==> src/rtl/palette_output_engine_pkg.sv <==
// Shared types and defaults for the palette output engine.
//   RGBcolor    : 4-bit-per-channel colour as driven to the DAC pins
//   screenXY    : x/y coordinate pair presented to the framebuffer
//   fill_mode_t : how transparent (index 0) pixels are filled
//   DEF_*       : standard 640x480 timing, used as parameter defaults
package palette_output_engine_pkg;

  localparam int COORD_W = 10;

  localparam int DEF_H_VISIBLE = 640;
  localparam int DEF_H_FRONT   = 16;
  localparam int DEF_H_SYNC    = 96;
  localparam int DEF_H_BACK    = 48;
  localparam int DEF_V_VISIBLE = 480;
  localparam int DEF_V_FRONT   = 10;
  localparam int DEF_V_SYNC    = 2;
  localparam int DEF_V_BACK    = 33;

  typedef struct packed {
    logic [3:0] r;
    logic [3:0] g;
    logic [3:0] b;
  } RGBcolor;

  typedef struct packed {
    logic [COORD_W-1:0] x;
    logic [COORD_W-1:0] y;
  } screenXY;

  typedef enum logic [1:0] {
    FILL_NONE   = 2'd0,
    FILL_COLUMN = 2'd1,
    FILL_ROW    = 2'd2
  } fill_mode_t;

  // The reserved encoding 3 falls back to no fill.
  function automatic fill_mode_t decode_fill_mode(input logic [1:0] raw);
    case (raw)
      2'd1:    return FILL_COLUMN;
      2'd2:    return FILL_ROW;
      default: return FILL_NONE;
    endcase
  endfunction

endpackage

==> src/rtl/palette_output_engine_if.sv <==
// Bus bundle between the scan-out engine and its surroundings.
//   pal_we/pal_addr/pal_data : palette write port
//   framebuffer_coords       : coordinates requested from the framebuffer
//   framebuffer_output       : palette index returned by the framebuffer
//   hs/vs/new_frame/color_out: video outputs towards the DAC
// master = the engine, slave = framebuffer/CPU/DAC side.
interface palette_output_engine_if #(parameter int IDX_W = 3);
  import palette_output_engine_pkg::*;

  logic             pal_we;
  logic [IDX_W-1:0] pal_addr;
  RGBcolor          pal_data;
  screenXY          framebuffer_coords;
  logic [IDX_W-1:0] framebuffer_output;
  logic             hs;
  logic             vs;
  logic             new_frame;
  RGBcolor          color_out;

  modport master (
    input  pal_we, pal_addr, pal_data, framebuffer_output,
    output framebuffer_coords, hs, vs, new_frame, color_out
  );

  modport slave (
    output pal_we, pal_addr, pal_data, framebuffer_output,
    input  framebuffer_coords, hs, vs, new_frame, color_out
  );

endinterface

==> src/rtl/palette_output_engine_timing.sv <==
// vga_timing_gen: horizontal/vertical counters and the undelayed sync,
// active and vertical-blank flags derived from them.
//   Clk, Reset         : pixel clock, synchronous active-high reset
//   hc, vc             : current counter values
//   hsync_raw/vsync_raw: active-low sync before any alignment delay
//   active_raw         : inside the visible area
//   vblank_raw         : on a line below the visible area
module vga_timing_gen import palette_output_engine_pkg::*; #(
  parameter int H_VISIBLE = DEF_H_VISIBLE,
  parameter int H_FRONT   = DEF_H_FRONT,
  parameter int H_SYNC    = DEF_H_SYNC,
  parameter int H_BACK    = DEF_H_BACK,
  parameter int V_VISIBLE = DEF_V_VISIBLE,
  parameter int V_FRONT   = DEF_V_FRONT,
  parameter int V_SYNC    = DEF_V_SYNC,
  parameter int V_BACK    = DEF_V_BACK
) (
  input  logic               Clk,
  input  logic               Reset,
  output logic [COORD_W-1:0] hc,
  output logic [COORD_W-1:0] vc,
  output logic               hsync_raw,
  output logic               vsync_raw,
  output logic               active_raw,
  output logic               vblank_raw
);

  localparam int H_TOTAL = H_VISIBLE + H_FRONT + H_SYNC + H_BACK;
  localparam int V_TOTAL = V_VISIBLE + V_FRONT + V_SYNC + V_BACK;

  localparam logic [COORD_W-1:0] H_LAST   = COORD_W'(H_TOTAL - 1);
  localparam logic [COORD_W-1:0] V_LAST   = COORD_W'(V_TOTAL - 1);
  localparam logic [COORD_W-1:0] H_VIS    = COORD_W'(H_VISIBLE);
  localparam logic [COORD_W-1:0] V_VIS    = COORD_W'(V_VISIBLE);
  localparam logic [COORD_W-1:0] HS_START = COORD_W'(H_VISIBLE + H_FRONT);
  localparam logic [COORD_W-1:0] HS_END   = COORD_W'(H_VISIBLE + H_FRONT + H_SYNC);
  localparam logic [COORD_W-1:0] VS_START = COORD_W'(V_VISIBLE + V_FRONT);
  localparam logic [COORD_W-1:0] VS_END   = COORD_W'(V_VISIBLE + V_FRONT + V_SYNC);

  logic [COORD_W-1:0] hc_q, hc_d;
  logic [COORD_W-1:0] vc_q, vc_d;

  always_comb begin
    hc_d = hc_q + 1'b1;
    vc_d = vc_q;
    if (hc_q == H_LAST) begin
      hc_d = '0;
      vc_d = (vc_q == V_LAST) ? '0 : vc_q + 1'b1;
    end
  end

  always_ff @(posedge Clk) begin
    if (Reset) begin
      hc_q <= '0;
      vc_q <= '0;
    end else begin
      hc_q <= hc_d;
      vc_q <= vc_d;
    end
  end

  assign hc         = hc_q;
  assign vc         = vc_q;
  assign hsync_raw  = !((hc_q >= HS_START) && (hc_q < HS_END));
  assign vsync_raw  = !((vc_q >= VS_START) && (vc_q < VS_END));
  assign active_raw = (hc_q < H_VIS) && (vc_q < V_VIS);
  assign vblank_raw = (vc_q >= V_VIS);

endmodule

==> src/rtl/palette_output_engine.sv <==
// VGA scan-out stage: generates timing, requests framebuffer pixels at
// downscaled coordinates, fills transparent pixels according to the
// per-frame fill mode and resolves indices through a writable palette.
//   Clk, Reset : pixel clock, synchronous active-high reset
//   fill_mode  : 0 none, 1 column hold, 2 row hold, 3 = none
//   bus        : palette write port, framebuffer request/return and
//                hs/vs/new_frame/color_out (all FB_LATENCY+1 behind hc/vc)
module palette_output_engine import palette_output_engine_pkg::*; #(
  parameter int H_VISIBLE   = DEF_H_VISIBLE,
  parameter int H_FRONT     = DEF_H_FRONT,
  parameter int H_SYNC      = DEF_H_SYNC,
  parameter int H_BACK      = DEF_H_BACK,
  parameter int V_VISIBLE   = DEF_V_VISIBLE,
  parameter int V_FRONT     = DEF_V_FRONT,
  parameter int V_SYNC      = DEF_V_SYNC,
  parameter int V_BACK      = DEF_V_BACK,
  parameter int SCALE_SHIFT = 1,
  parameter int IDX_W       = 3,
  parameter int FB_LATENCY  = 1
) (
  input  logic                    Clk,
  input  logic                    Reset,
  input  logic [1:0]              fill_mode,
  palette_output_engine_if.master bus
);

  localparam int COLS   = H_VISIBLE >> SCALE_SHIFT;
  localparam int COL_AW = (COLS > 1) ? $clog2(COLS) : 1;
  localparam int NPAL   = 1 << IDX_W;
  localparam logic [COORD_W-1:0] COLS_LIM = COORD_W'(COLS);

  typedef struct packed {
    logic               hsync;
    logic               vsync;
    logic               active;
    logic               vblank;
    logic [COORD_W-1:0] x;
  } align_t;

  localparam align_t ALIGN_BLANK = '{hsync: 1'b1, vsync: 1'b1, active: 1'b0,
                                     vblank: 1'b0, x: '0};

  logic [COORD_W-1:0] hc, vc, coord_x, coord_y;
  logic               hsync_raw, vsync_raw, active_raw, vblank_raw;

  vga_timing_gen #(
    .H_VISIBLE(H_VISIBLE), .H_FRONT(H_FRONT), .H_SYNC(H_SYNC), .H_BACK(H_BACK),
    .V_VISIBLE(V_VISIBLE), .V_FRONT(V_FRONT), .V_SYNC(V_SYNC), .V_BACK(V_BACK)
  ) u_timing (
    .Clk       (Clk),
    .Reset     (Reset),
    .hc        (hc),
    .vc        (vc),
    .hsync_raw (hsync_raw),
    .vsync_raw (vsync_raw),
    .active_raw(active_raw),
    .vblank_raw(vblank_raw)
  );

  assign coord_x = hc >> SCALE_SHIFT;
  assign coord_y = vc >> SCALE_SHIFT;
  assign bus.framebuffer_coords = screenXY'{x: coord_x, y: coord_y};

  // Timing info travels alongside the framebuffer read so that the last
  // stage sees the flags belonging to the index arriving this cycle.
  align_t align_d [FB_LATENCY];
  align_t align_q [FB_LATENCY];
  align_t stage;

  always_comb begin
    align_d[0] = '{hsync: hsync_raw, vsync: vsync_raw, active: active_raw,
                   vblank: vblank_raw, x: coord_x};
    for (int i = 1; i < FB_LATENCY; i++) align_d[i] = align_q[i-1];
  end

  always_ff @(posedge Clk) begin
    if (Reset) begin
      for (int i = 0; i < FB_LATENCY; i++) align_q[i] <= ALIGN_BLANK;
    end else begin
      align_q <= align_d;
    end
  end

  assign stage = align_q[FB_LATENCY-1];

  RGBcolor          palette_q  [NPAL];
  logic [IDX_W-1:0] col_hold_q [COLS];
  logic [IDX_W-1:0] row_hold_q, row_hold_d;
  fill_mode_t       mode_q, mode_d;
  logic             hs_q, hs_d, vs_q, vs_d, new_frame_q, new_frame_d;
  RGBcolor          color_q, color_d;

  logic [IDX_W-1:0]  fb_idx, idx_out, col_rd, col_wdata;
  logic [COL_AW-1:0] x_idx;
  logic              x_in, col_we;

  assign fb_idx = bus.framebuffer_output;
  assign x_in   = stage.x < COLS_LIM;
  assign x_idx  = stage.x[COL_AW-1:0];
  assign col_rd = col_hold_q[x_idx];

  // Outside the active area the row hold is cleared (so every line starts
  // empty) and, on vertical-blank lines, the sweeping x wipes one column
  // hold entry per cycle so the array is clean before line 0.
  always_comb begin
    idx_out    = '0;
    col_we     = 1'b0;
    col_wdata  = '0;
    row_hold_d = row_hold_q;
    if (stage.active) begin
      if (fb_idx != '0) begin
        idx_out    = fb_idx;
        col_we     = x_in;
        col_wdata  = fb_idx;
        row_hold_d = fb_idx;
      end else begin
        case (mode_q)
          FILL_COLUMN: idx_out = x_in ? col_rd : '0;
          FILL_ROW:    idx_out = row_hold_q;
          default:     idx_out = '0;
        endcase
      end
    end else begin
      row_hold_d = '0;
      col_we     = stage.vblank && x_in;
    end
    color_d     = stage.active ? palette_q[idx_out] : '0;
    hs_d        = stage.hsync;
    vs_d        = stage.vsync;
    new_frame_d = vs_q && !stage.vsync;
    mode_d      = new_frame_q ? decode_fill_mode(fill_mode) : mode_q;
  end

  always_ff @(posedge Clk) begin
    if (Reset) begin
      hs_q        <= 1'b1;
      vs_q        <= 1'b1;
      new_frame_q <= 1'b0;
      color_q     <= '0;
      row_hold_q  <= '0;
      mode_q      <= FILL_NONE;
    end else begin
      hs_q        <= hs_d;
      vs_q        <= vs_d;
      new_frame_q <= new_frame_d;
      color_q     <= color_d;
      row_hold_q  <= row_hold_d;
      mode_q      <= mode_d;
    end
  end

  // The lookup above reads the pre-write contents, so a write to the entry
  // being displayed only shows from the following cycle.
  always_ff @(posedge Clk) begin
    if (Reset) begin
      for (int i = 0; i < NPAL; i++) palette_q[i] <= '0;
    end else if (bus.pal_we) begin
      palette_q[bus.pal_addr] <= bus.pal_data;
    end
  end

  always_ff @(posedge Clk) begin
    if (Reset) begin
      for (int i = 0; i < COLS; i++) col_hold_q[i] <= '0;
    end else if (col_we) begin
      col_hold_q[x_idx] <= col_wdata;
    end
  end

  assign bus.hs        = hs_q;
  assign bus.vs        = vs_q;
  assign bus.new_frame = new_frame_q;
  assign bus.color_out = color_q;

endmodule

==> src/flat_wrapper.sv <==
// flat-port wrapper written by rule: the top's interface ports become plain ports
module palette_output_engine_flat import palette_output_engine_pkg::*;
#(
  parameter int H_VISIBLE   = DEF_H_VISIBLE,
  parameter int H_FRONT     = DEF_H_FRONT,
  parameter int H_SYNC      = DEF_H_SYNC,
  parameter int H_BACK      = DEF_H_BACK,
  parameter int V_VISIBLE   = DEF_V_VISIBLE,
  parameter int V_FRONT     = DEF_V_FRONT,
  parameter int V_SYNC      = DEF_V_SYNC,
  parameter int V_BACK      = DEF_V_BACK,
  parameter int SCALE_SHIFT = 1,
  parameter int IDX_W       = 3,
  parameter int FB_LATENCY  = 1
)
  (Clk, Reset, fill_mode, bus_pal_we, bus_pal_addr, bus_pal_data, bus_framebuffer_output, bus_framebuffer_coords, bus_hs, bus_vs, bus_new_frame, bus_color_out);
  palette_output_engine_if #(.IDX_W(IDX_W)) bus_i ();
  input  logic Clk;
  input  logic Reset;
  input  logic [1:0] fill_mode;
  input wire logic [$bits(bus_i.pal_we)-1:0] bus_pal_we;
  input wire logic [$bits(bus_i.pal_addr)-1:0] bus_pal_addr;
  input wire logic [$bits(bus_i.pal_data)-1:0] bus_pal_data;
  input wire logic [$bits(bus_i.framebuffer_output)-1:0] bus_framebuffer_output;
  output wire logic [$bits(bus_i.framebuffer_coords)-1:0] bus_framebuffer_coords;
  output wire logic [$bits(bus_i.hs)-1:0] bus_hs;
  output wire logic [$bits(bus_i.vs)-1:0] bus_vs;
  output wire logic [$bits(bus_i.new_frame)-1:0] bus_new_frame;
  output wire logic [$bits(bus_i.color_out)-1:0] bus_color_out;
  assign bus_i.pal_we = bus_pal_we;
  assign bus_i.pal_addr = bus_pal_addr;
  assign bus_i.pal_data = bus_pal_data;
  assign bus_i.framebuffer_output = bus_framebuffer_output;
  assign bus_framebuffer_coords = bus_i.framebuffer_coords;
  assign bus_hs = bus_i.hs;
  assign bus_vs = bus_i.vs;
  assign bus_new_frame = bus_i.new_frame;
  assign bus_color_out = bus_i.color_out;
  palette_output_engine #(.H_VISIBLE(H_VISIBLE), .H_FRONT(H_FRONT), .H_SYNC(H_SYNC), .H_BACK(H_BACK), .V_VISIBLE(V_VISIBLE), .V_FRONT(V_FRONT), .V_SYNC(V_SYNC), .V_BACK(V_BACK), .SCALE_SHIFT(SCALE_SHIFT), .IDX_W(IDX_W), .FB_LATENCY(FB_LATENCY)) u_core (.Clk(Clk), .Reset(Reset), .fill_mode(fill_mode), .bus(bus_i));
endmodule
==> config.mk <==
export PLATFORM = ihp-sg13g2
export DESIGN_NAME = palette_output_engine_flat
export DESIGN_NICKNAME = d
export VERILOG_FILES = /design/src/rtl/palette_output_engine_pkg.sv /design/src/rtl/palette_output_engine_if.sv /design/src/rtl/palette_output_engine_timing.sv /design/src/rtl/palette_output_engine.sv /design/src/flat_wrapper.sv
export SDC_FILE = /design/constraint.sdc
export NUM_CORES = 2
export LEC_CHECK = 0
export BUFFER_PORTS_ARGS = -buffer_cell sg13g2_buf_2
export CAP_MARGIN = 20
export CORE_UTILIZATION = 60
export DETAILED_ROUTE_END_ITERATION = 8
export GPL_TIMING_DRIVEN = 0
export PLACE_DENSITY = 0.93
export SLEW_MARGIN = 20
export SYNTH_ARGS = -nofsm -noshare
export SYNTH_HDL_FRONTEND = slang
export SYNTH_HIERARCHICAL = 1
export SYNTH_SLANG_ARGS = --single-unit
==> constraint.sdc <==
create_clock -name Clk -period 2.46 [get_ports Clk]
set_input_delay 0 -clock Clk [delete_from_list [all_inputs] [get_ports Clk]]
set_output_delay 0 -clock Clk [all_outputs]
set_load 0.03 [all_outputs]
---- Word level (Yosys, flattened, before mapping) ----
Memories as Yosys holds them, arrays and structs flattened. A register that Yosys moved wholly into a read port is not among the register bits.
Cells that the tools add are included.
cells by class
  reductions and logical operators ........ 13
  add/subtract/negate cells ............... 2
  $mul .................................... 0
  order comparisons ....................... 8
  equality and inequality tests ........... 6
  shifts and indexed selects .............. 0
  divide/modulo/power cells ............... 0
  multiplexer cells ....................... 25
  bitwise logic cells ..................... 1
operator list
  operator                                                      count
  less-than comparator 10 x 9 -> 1 bit (second input constant)  3
  two-way mux 3 bit                                             7
  adder 10 x 1 -> 10 bit (second input constant)                2
  equality test 10 bit (second input constant)                  2
  >= comparator 10 x 9 -> 1 bit (second input constant)         2
  less-than comparator 10 bit (second input constant)           2
  two-way mux 9 bit                                             2
  two-way mux 1 bit                                             12
  two-way mux 12 bit                                            1
  OR reduction 12 bit                                           1
  >= comparator 10 bit (second input constant)                  1
  two-way mux 10 bit                                            1
  one-hot mux 3 bit (2 select lines)                            1
  logical AND 1 bit                                             5
  equality test 2 x 1 -> 1 bit (second input constant)          2
  equality test 2 bit (second input constant)                   2
  one-hot mux 2 bit (2 select lines)                            1
  OR reduction 2 bit                                            2
  logical NOT 1 bit                                             3
  nonzero test 3 bit                                            1
  OR reduction 3 bit                                            1
  inverter 1 bit                                                1
storage, ports and cells
  output and inout port bits .............. 35
  flip-flop bits (word level) ............. 42
  bits of input ports ..................... 23
  memories ................................ 2
  memory bits (writable) .................. 1056
  ROM bits ................................ 0
  word-level logic and storage cells ...... 70
  latch bits .............................. 0
memory list
  name               words  bits a word  rd ports  clocked after memory_dff  wr ports  line                         text
  u_core.col_hold_q  320    3            1         1                         320       palette_output_engine.sv:87  logic [IDX_W-1:0] col_hold_q [COLS];
  u_core.palette_q   8      12           1         1                         8         palette_output_engine.sv:86  RGBcolor palette_q [NPAL];

---- Depth between registers and ports, before layout ----
  depth after elaboration ................. 8
  depth in mapped cells ................... 17
  gate-level depth less buffers ........... 10

---- Modules after synthesis ----
The synthesis kept the hierarchy.
modules (own cells, without submodules)
  module                 cells an instance  sequential area each (µm²)  area an instance (µm²)  instances
  palette_output_engine  5448               53348.8                     106899.5                1
  vga_timing_gen         127                979.8                       2084.7                  1

---- Worst setup path before layout ----
OpenSTA, ideal clock, no wires.
  path type ............................... register -> register
  start ................................... reg u_core/align_q[0] (netlist name)
  end ..................................... reg u_core.color_q, in the netlist u_core/bus.color_out[0]
  buffers on the path ..................... 5
  stages on the path, launching flop included .. 15
  path slack .............................. 0.607 ns
  library setup time ...................... 0.123 ns
  clock period less this slack ............ 1.853 ns
  required time ........................... 2.337 ns
  data arrival time ....................... 1.731 ns
  path through ............................ dfrbpq_1 buf_16 buf_16 buf_16 mux4_1 a21oi_1 a221oi_1 a21o_1 a221oi_1 or2_1 o21ai_1 buf_4 buf_16 mux4_1 nor2_2
on the way
  word-level cells in the longest chain between the ends .. 5
RTL lines
  what                                  line                          text
  from (decl)                           palette_output_engine.sv:67   align_t align_q [FB_LATENCY];
  from (signal assigned)                palette_output_engine.sv:80   align_q <= align_d;
  less-than comparator 10 x 9 -> 1 bit  palette_output_engine.sv:98   assign x_in = stage.x < COLS_LIM;
  two-way mux 3 bit                     palette_output_engine.sv:118  FILL_COLUMN: idx_out = x_in ? col_rd : '0;
  one-hot mux 3 bit (2 select lines)    palette_output_engine.sv:117  case (mode_q)
  two-way mux 3 bit                     palette_output_engine.sv:111  if (fb_idx != '0) begin
  two-way mux 3 bit                     palette_output_engine.sv:110  if (stage.active) begin
  to (signal assigned)                  palette_output_engine.sv:146  color_q <= color_d;
  to (decl)                             palette_output_engine.sv:91   RGBcolor color_q, color_d;
Every way passes these cells.
A chain may end at the register's enable or synchronous reset.

---- Worst setup path in the final report ----
  start ................................... reg u_core/align_q[1] (netlist name)
  end ..................................... reg u_core.color_q, in the netlist u_core/bus.color_out[6]
The elaborated chain is that of the path after synthesis.

==> summary.txt <==
Fin crit share: 1.29
WS Path Type: reg2reg
Worst setup EP type: register
Netlist cell types: 43
Metal2 Routed Length: 154 mm
Status: finished, violations left
Largest net degree at the start of global routing: 17
DRC Markers: 7
Final Skew: 0.0235 ns
Top_reg_cell synth: dfrbpq_1
Mapped Cells: 5575
Top cells by area, synth: dfrbpq_1 (50%), nand3b_1 (11%), o21ai_1 (8.8%)
Buffers on Ports: 36
Vias in the first global route: 56400
Lkg Pwr: 4160 nW
Filler cells: 5557
Logic pwr share: 0.065
Core ar.: 0.180 mm^2
Nets: 7502
Area Overhead vs Synth: 25.6%
H-tree levels: 5
Sw power: 8.28 mW
# IOs: 58
Most used cell, CP: buf_16
Critical path's top delay family: buffers and inverters
Setup crit start kind: register
Power per cell area: 335 mW/mm^2
First-pass GRT wire length: 546 mm
Ys Warns: 7
Metal4 WL post-DR: 121 mm
Max-Cap Viols: 0
Cells after DPL: 7123
Hold Crit Class: in2reg
Yosys top cell area share: 0.498
Most common cell in the netlist: dfrbpq_1
Well Taps: 0
Cell Area, Synth: 0.109 mm^2
Critical-path cell list: buf_16 -> buf_16 -> buf_16 -> buf_8 -> buf_16 -> buf_16 -> buf_8 -> buf_16 -> buf_1 -> mux4_1 -> mux4_1 -> or2_1 -> nand3_1 -> o21ai_1 -> buf_4 -> buf_16 -> buf_16 -> buf_16 -> mux4_1 -> nor2_2
Routed WL: 440 mm
Setup Viol. Count Final: 158
Routed wl Metal3: 148 mm
CTS tree: done
Highest clock rate: 315 MHz
CTS buffer count: 188
Clk sinks: 1109
Min Tclk post-route: 3.18 ns
Hold Vio Cnt, Final: 0
Ant diodes: 0
Initial Utilization: 0.605
Violated checks: design-rule violations, max-fanout violations, negative setup slack
# rows: 112
CTS clk-pin slew, worst paths: 0.02 ns
Synth area leader: dfrbpq_1
Initial antenna violation count: 0
Buf+Inv Stages, Crit Path: 13
Vias/cell: 8.79
DP HPWL: 236 mm
Commonest cells in the synthesized netlist: dfrbpq_1 (1109), o21ai_1 (1053), nand3b_1 (938)
CP max-delay cell: mux4_1
Worst vdd ir: 8.12 mV
CP max stage delay: 0.30 ns
Chip height: 461 um
Routed vias: 65900
Initial DRC Count: 12400
DP Area: 0.120 mm^2
Slew at the pin closest to its max-slew limit: 0.541 ns
Non-Filler Instances: 7489
Share of cells above drive strength 1: 0.154
Yosys reg bits: 1109
Crit Path Max Fanout: 8
Syn avg cell area: 19.5 um^2
CTS Root Cell: buf_16
Die Area: 0.213 mm^2
Clk pwr share: 0.401
Clk buf depth: 4
GRT overflow: 0
Sequential area share after synthesis: 0.498
Max-slew headroom: 0.784
Critical Path RT: 2.75 ns
Max-fanout violation count: 1
P_int: 37.6 mW
WP data arrival: 3.47 ns
Final instance area: 0.137 mm^2
Count of pins over their slew limit: 0
Setup ws final: -0.717 ns
RSZ-0062 raised after global routing: yes
WL per Instance: 58.8 um
Gp weighted congestion: 0.543
GRT Util Overall: 0.233
Clock Latency Late Sink: 0.44 ns
ANT nets after route: 0
Share of power burned in registers: 0.534
Switching Fraction: 0.180
Die W: 461 um
DRT Pass-1 Iters: 9
==> placed cells by master (no fill, tap or decap), types with 14 or more instances in the layout <==
cell type and n:
nand3b_1 938, nand2_1 440, buf_1 632, mux2_1 110, nand2_2 44, and4_1 53
nor2_2 33, inv_1 62, dlygate4sd3_1 30, o21ai_1 1053, nand2b_1 116, tiehi 1109
buf_8 175, and2_1 19, nor2_1 81, a221oi_1 23, buf_16 325, buf_2 210
mux4_1 247, nand3_1 14, a22oi_1 84, dfrbpq_1 1103, a21oi_2 24, a21oi_1 45
nor2b_1 85, buf_4 266, nand4_1 15, nor3_2 42, nor3_1 36
==> worst min-delay path, cell delays in order <==
cell           delay [ns]
dlygate4sd3_1        0.34
buf_2                0.08
nand3b_1             0.09
a21oi_1              0.07
==> power by group through the flow <==
| stage | registers (mW) | logic (mW) | clock network [mW] |
|---|---|---|---|
| 2_1_floorplan | 24.7 | 1.51 | 0 |
| 3_3_place_gp | 24.7 | 2.00 | 0 |
| 3_5_place_dp | 24.7 | 2.26 | 0 |
| 4_1_cts | 24.5 | 2.53 | 17.6 |
| 5_1_grt | 24.5 | 2.96 | 18.7 |
| 6_report | 24.5 | 2.97 | 18.4 |
==> per-stage QoR <==
stage / power, mW / setup slack (ns) / utilization / hold slack [ns] / TNS (ns)
after floorplan: 26.2 / 0.607 / - / 0.118 / 0
after global placement: 26.7 / -0.421 / 0.651 / 0.171 / -9.65
after detailed placement: 27.0 / -3.17 / 0.667 / 0.172 / -2558.31
after CTS: 44.6 / -0.451 / 0.747 / 0.0373 / -7.51
after global routing: 46.1 / -0.719 / 0.760 / 0.0960 / -20.24
final: 45.9 / -0.717 / 0.760 / 0.204 / -13.82
==> metal layers <==
metal,vias to the layer above,GRT usage,part of all wire
Metal5,-,0.0103,0.038
Metal1,23600,-,-
Metal2,30000,0.505,0.35
Metal4,2098,0.145,0.28
Metal3,10200,0.304,0.34
==> cells by family after synthesis <==
logic type	synth area share
flops	0.498
compound gates	0.105
simple gates	0.189
buf+inv	0.0995
mux	0.106
other cells	0.000200
xor+xnor	0.00147
==> sequential cells by signal (all words and copies together), names as in the netlist <==
signal and flops:
u_core/vs_d 1, u_core/col_hold_q 960, u_core/row_hold_q 3, u_core/u_timing/hc 10
u_core/bus.vs 1, u_core/palette_q 96, u_core/bus.new_frame 1, u_core/bus.hs 1
u_core/u_timing/vc 10, u_core/mode_q 2, u_core/bus.color_out 12, u_core/align_q 11
u_core/hs_d 1
==> final cells by class <==
| type | count | area [um^2] | share of cell area |
|---|---|---|---|
| plain buffers | 829 | 11800 | 0.0862 |
| clock buffers | 200 | 9050 | 0.0661 |
| repair buffers | 609 | 8860 | 0.0647 |
| multi-input cells | 3564 | 44400 | 0.324 |
| tie cells | 1111 | 8060 | 0.0589 |
| inverters | 67 | 388 | 0.00284 |
| flip-flops and latches | 1109 | 54300 | 0.397 |
==> final timing paths <==
check | startpoint | end | slack (ns) | cells after the start
min | fill_mode[1] | u_core/mode_q[0] | 0.20 | 4
max | u_core/align_q[1] | u_core/bus.color_out[6] | -0.72 | 20
min reg2reg | u_core/bus.vs | u_core/bus.new_frame | 0.28 | 2
max reg2reg | u_core/align_q[1] | u_core/bus.color_out[6] | -0.72 | 20
==> repair_timing <==
action / 4_1_cts / 5_1_grt
endpoints found under the setup margin: 972 / 888
cloned: 0 / 0
setup buffers: 83 / 57
hold endpoints to repair: 115 / 0
resized for setup: 526 / 236
pin swaps: 42 / 64
hold buffers: 30 / 0
(Power assumes the default switching activity.)
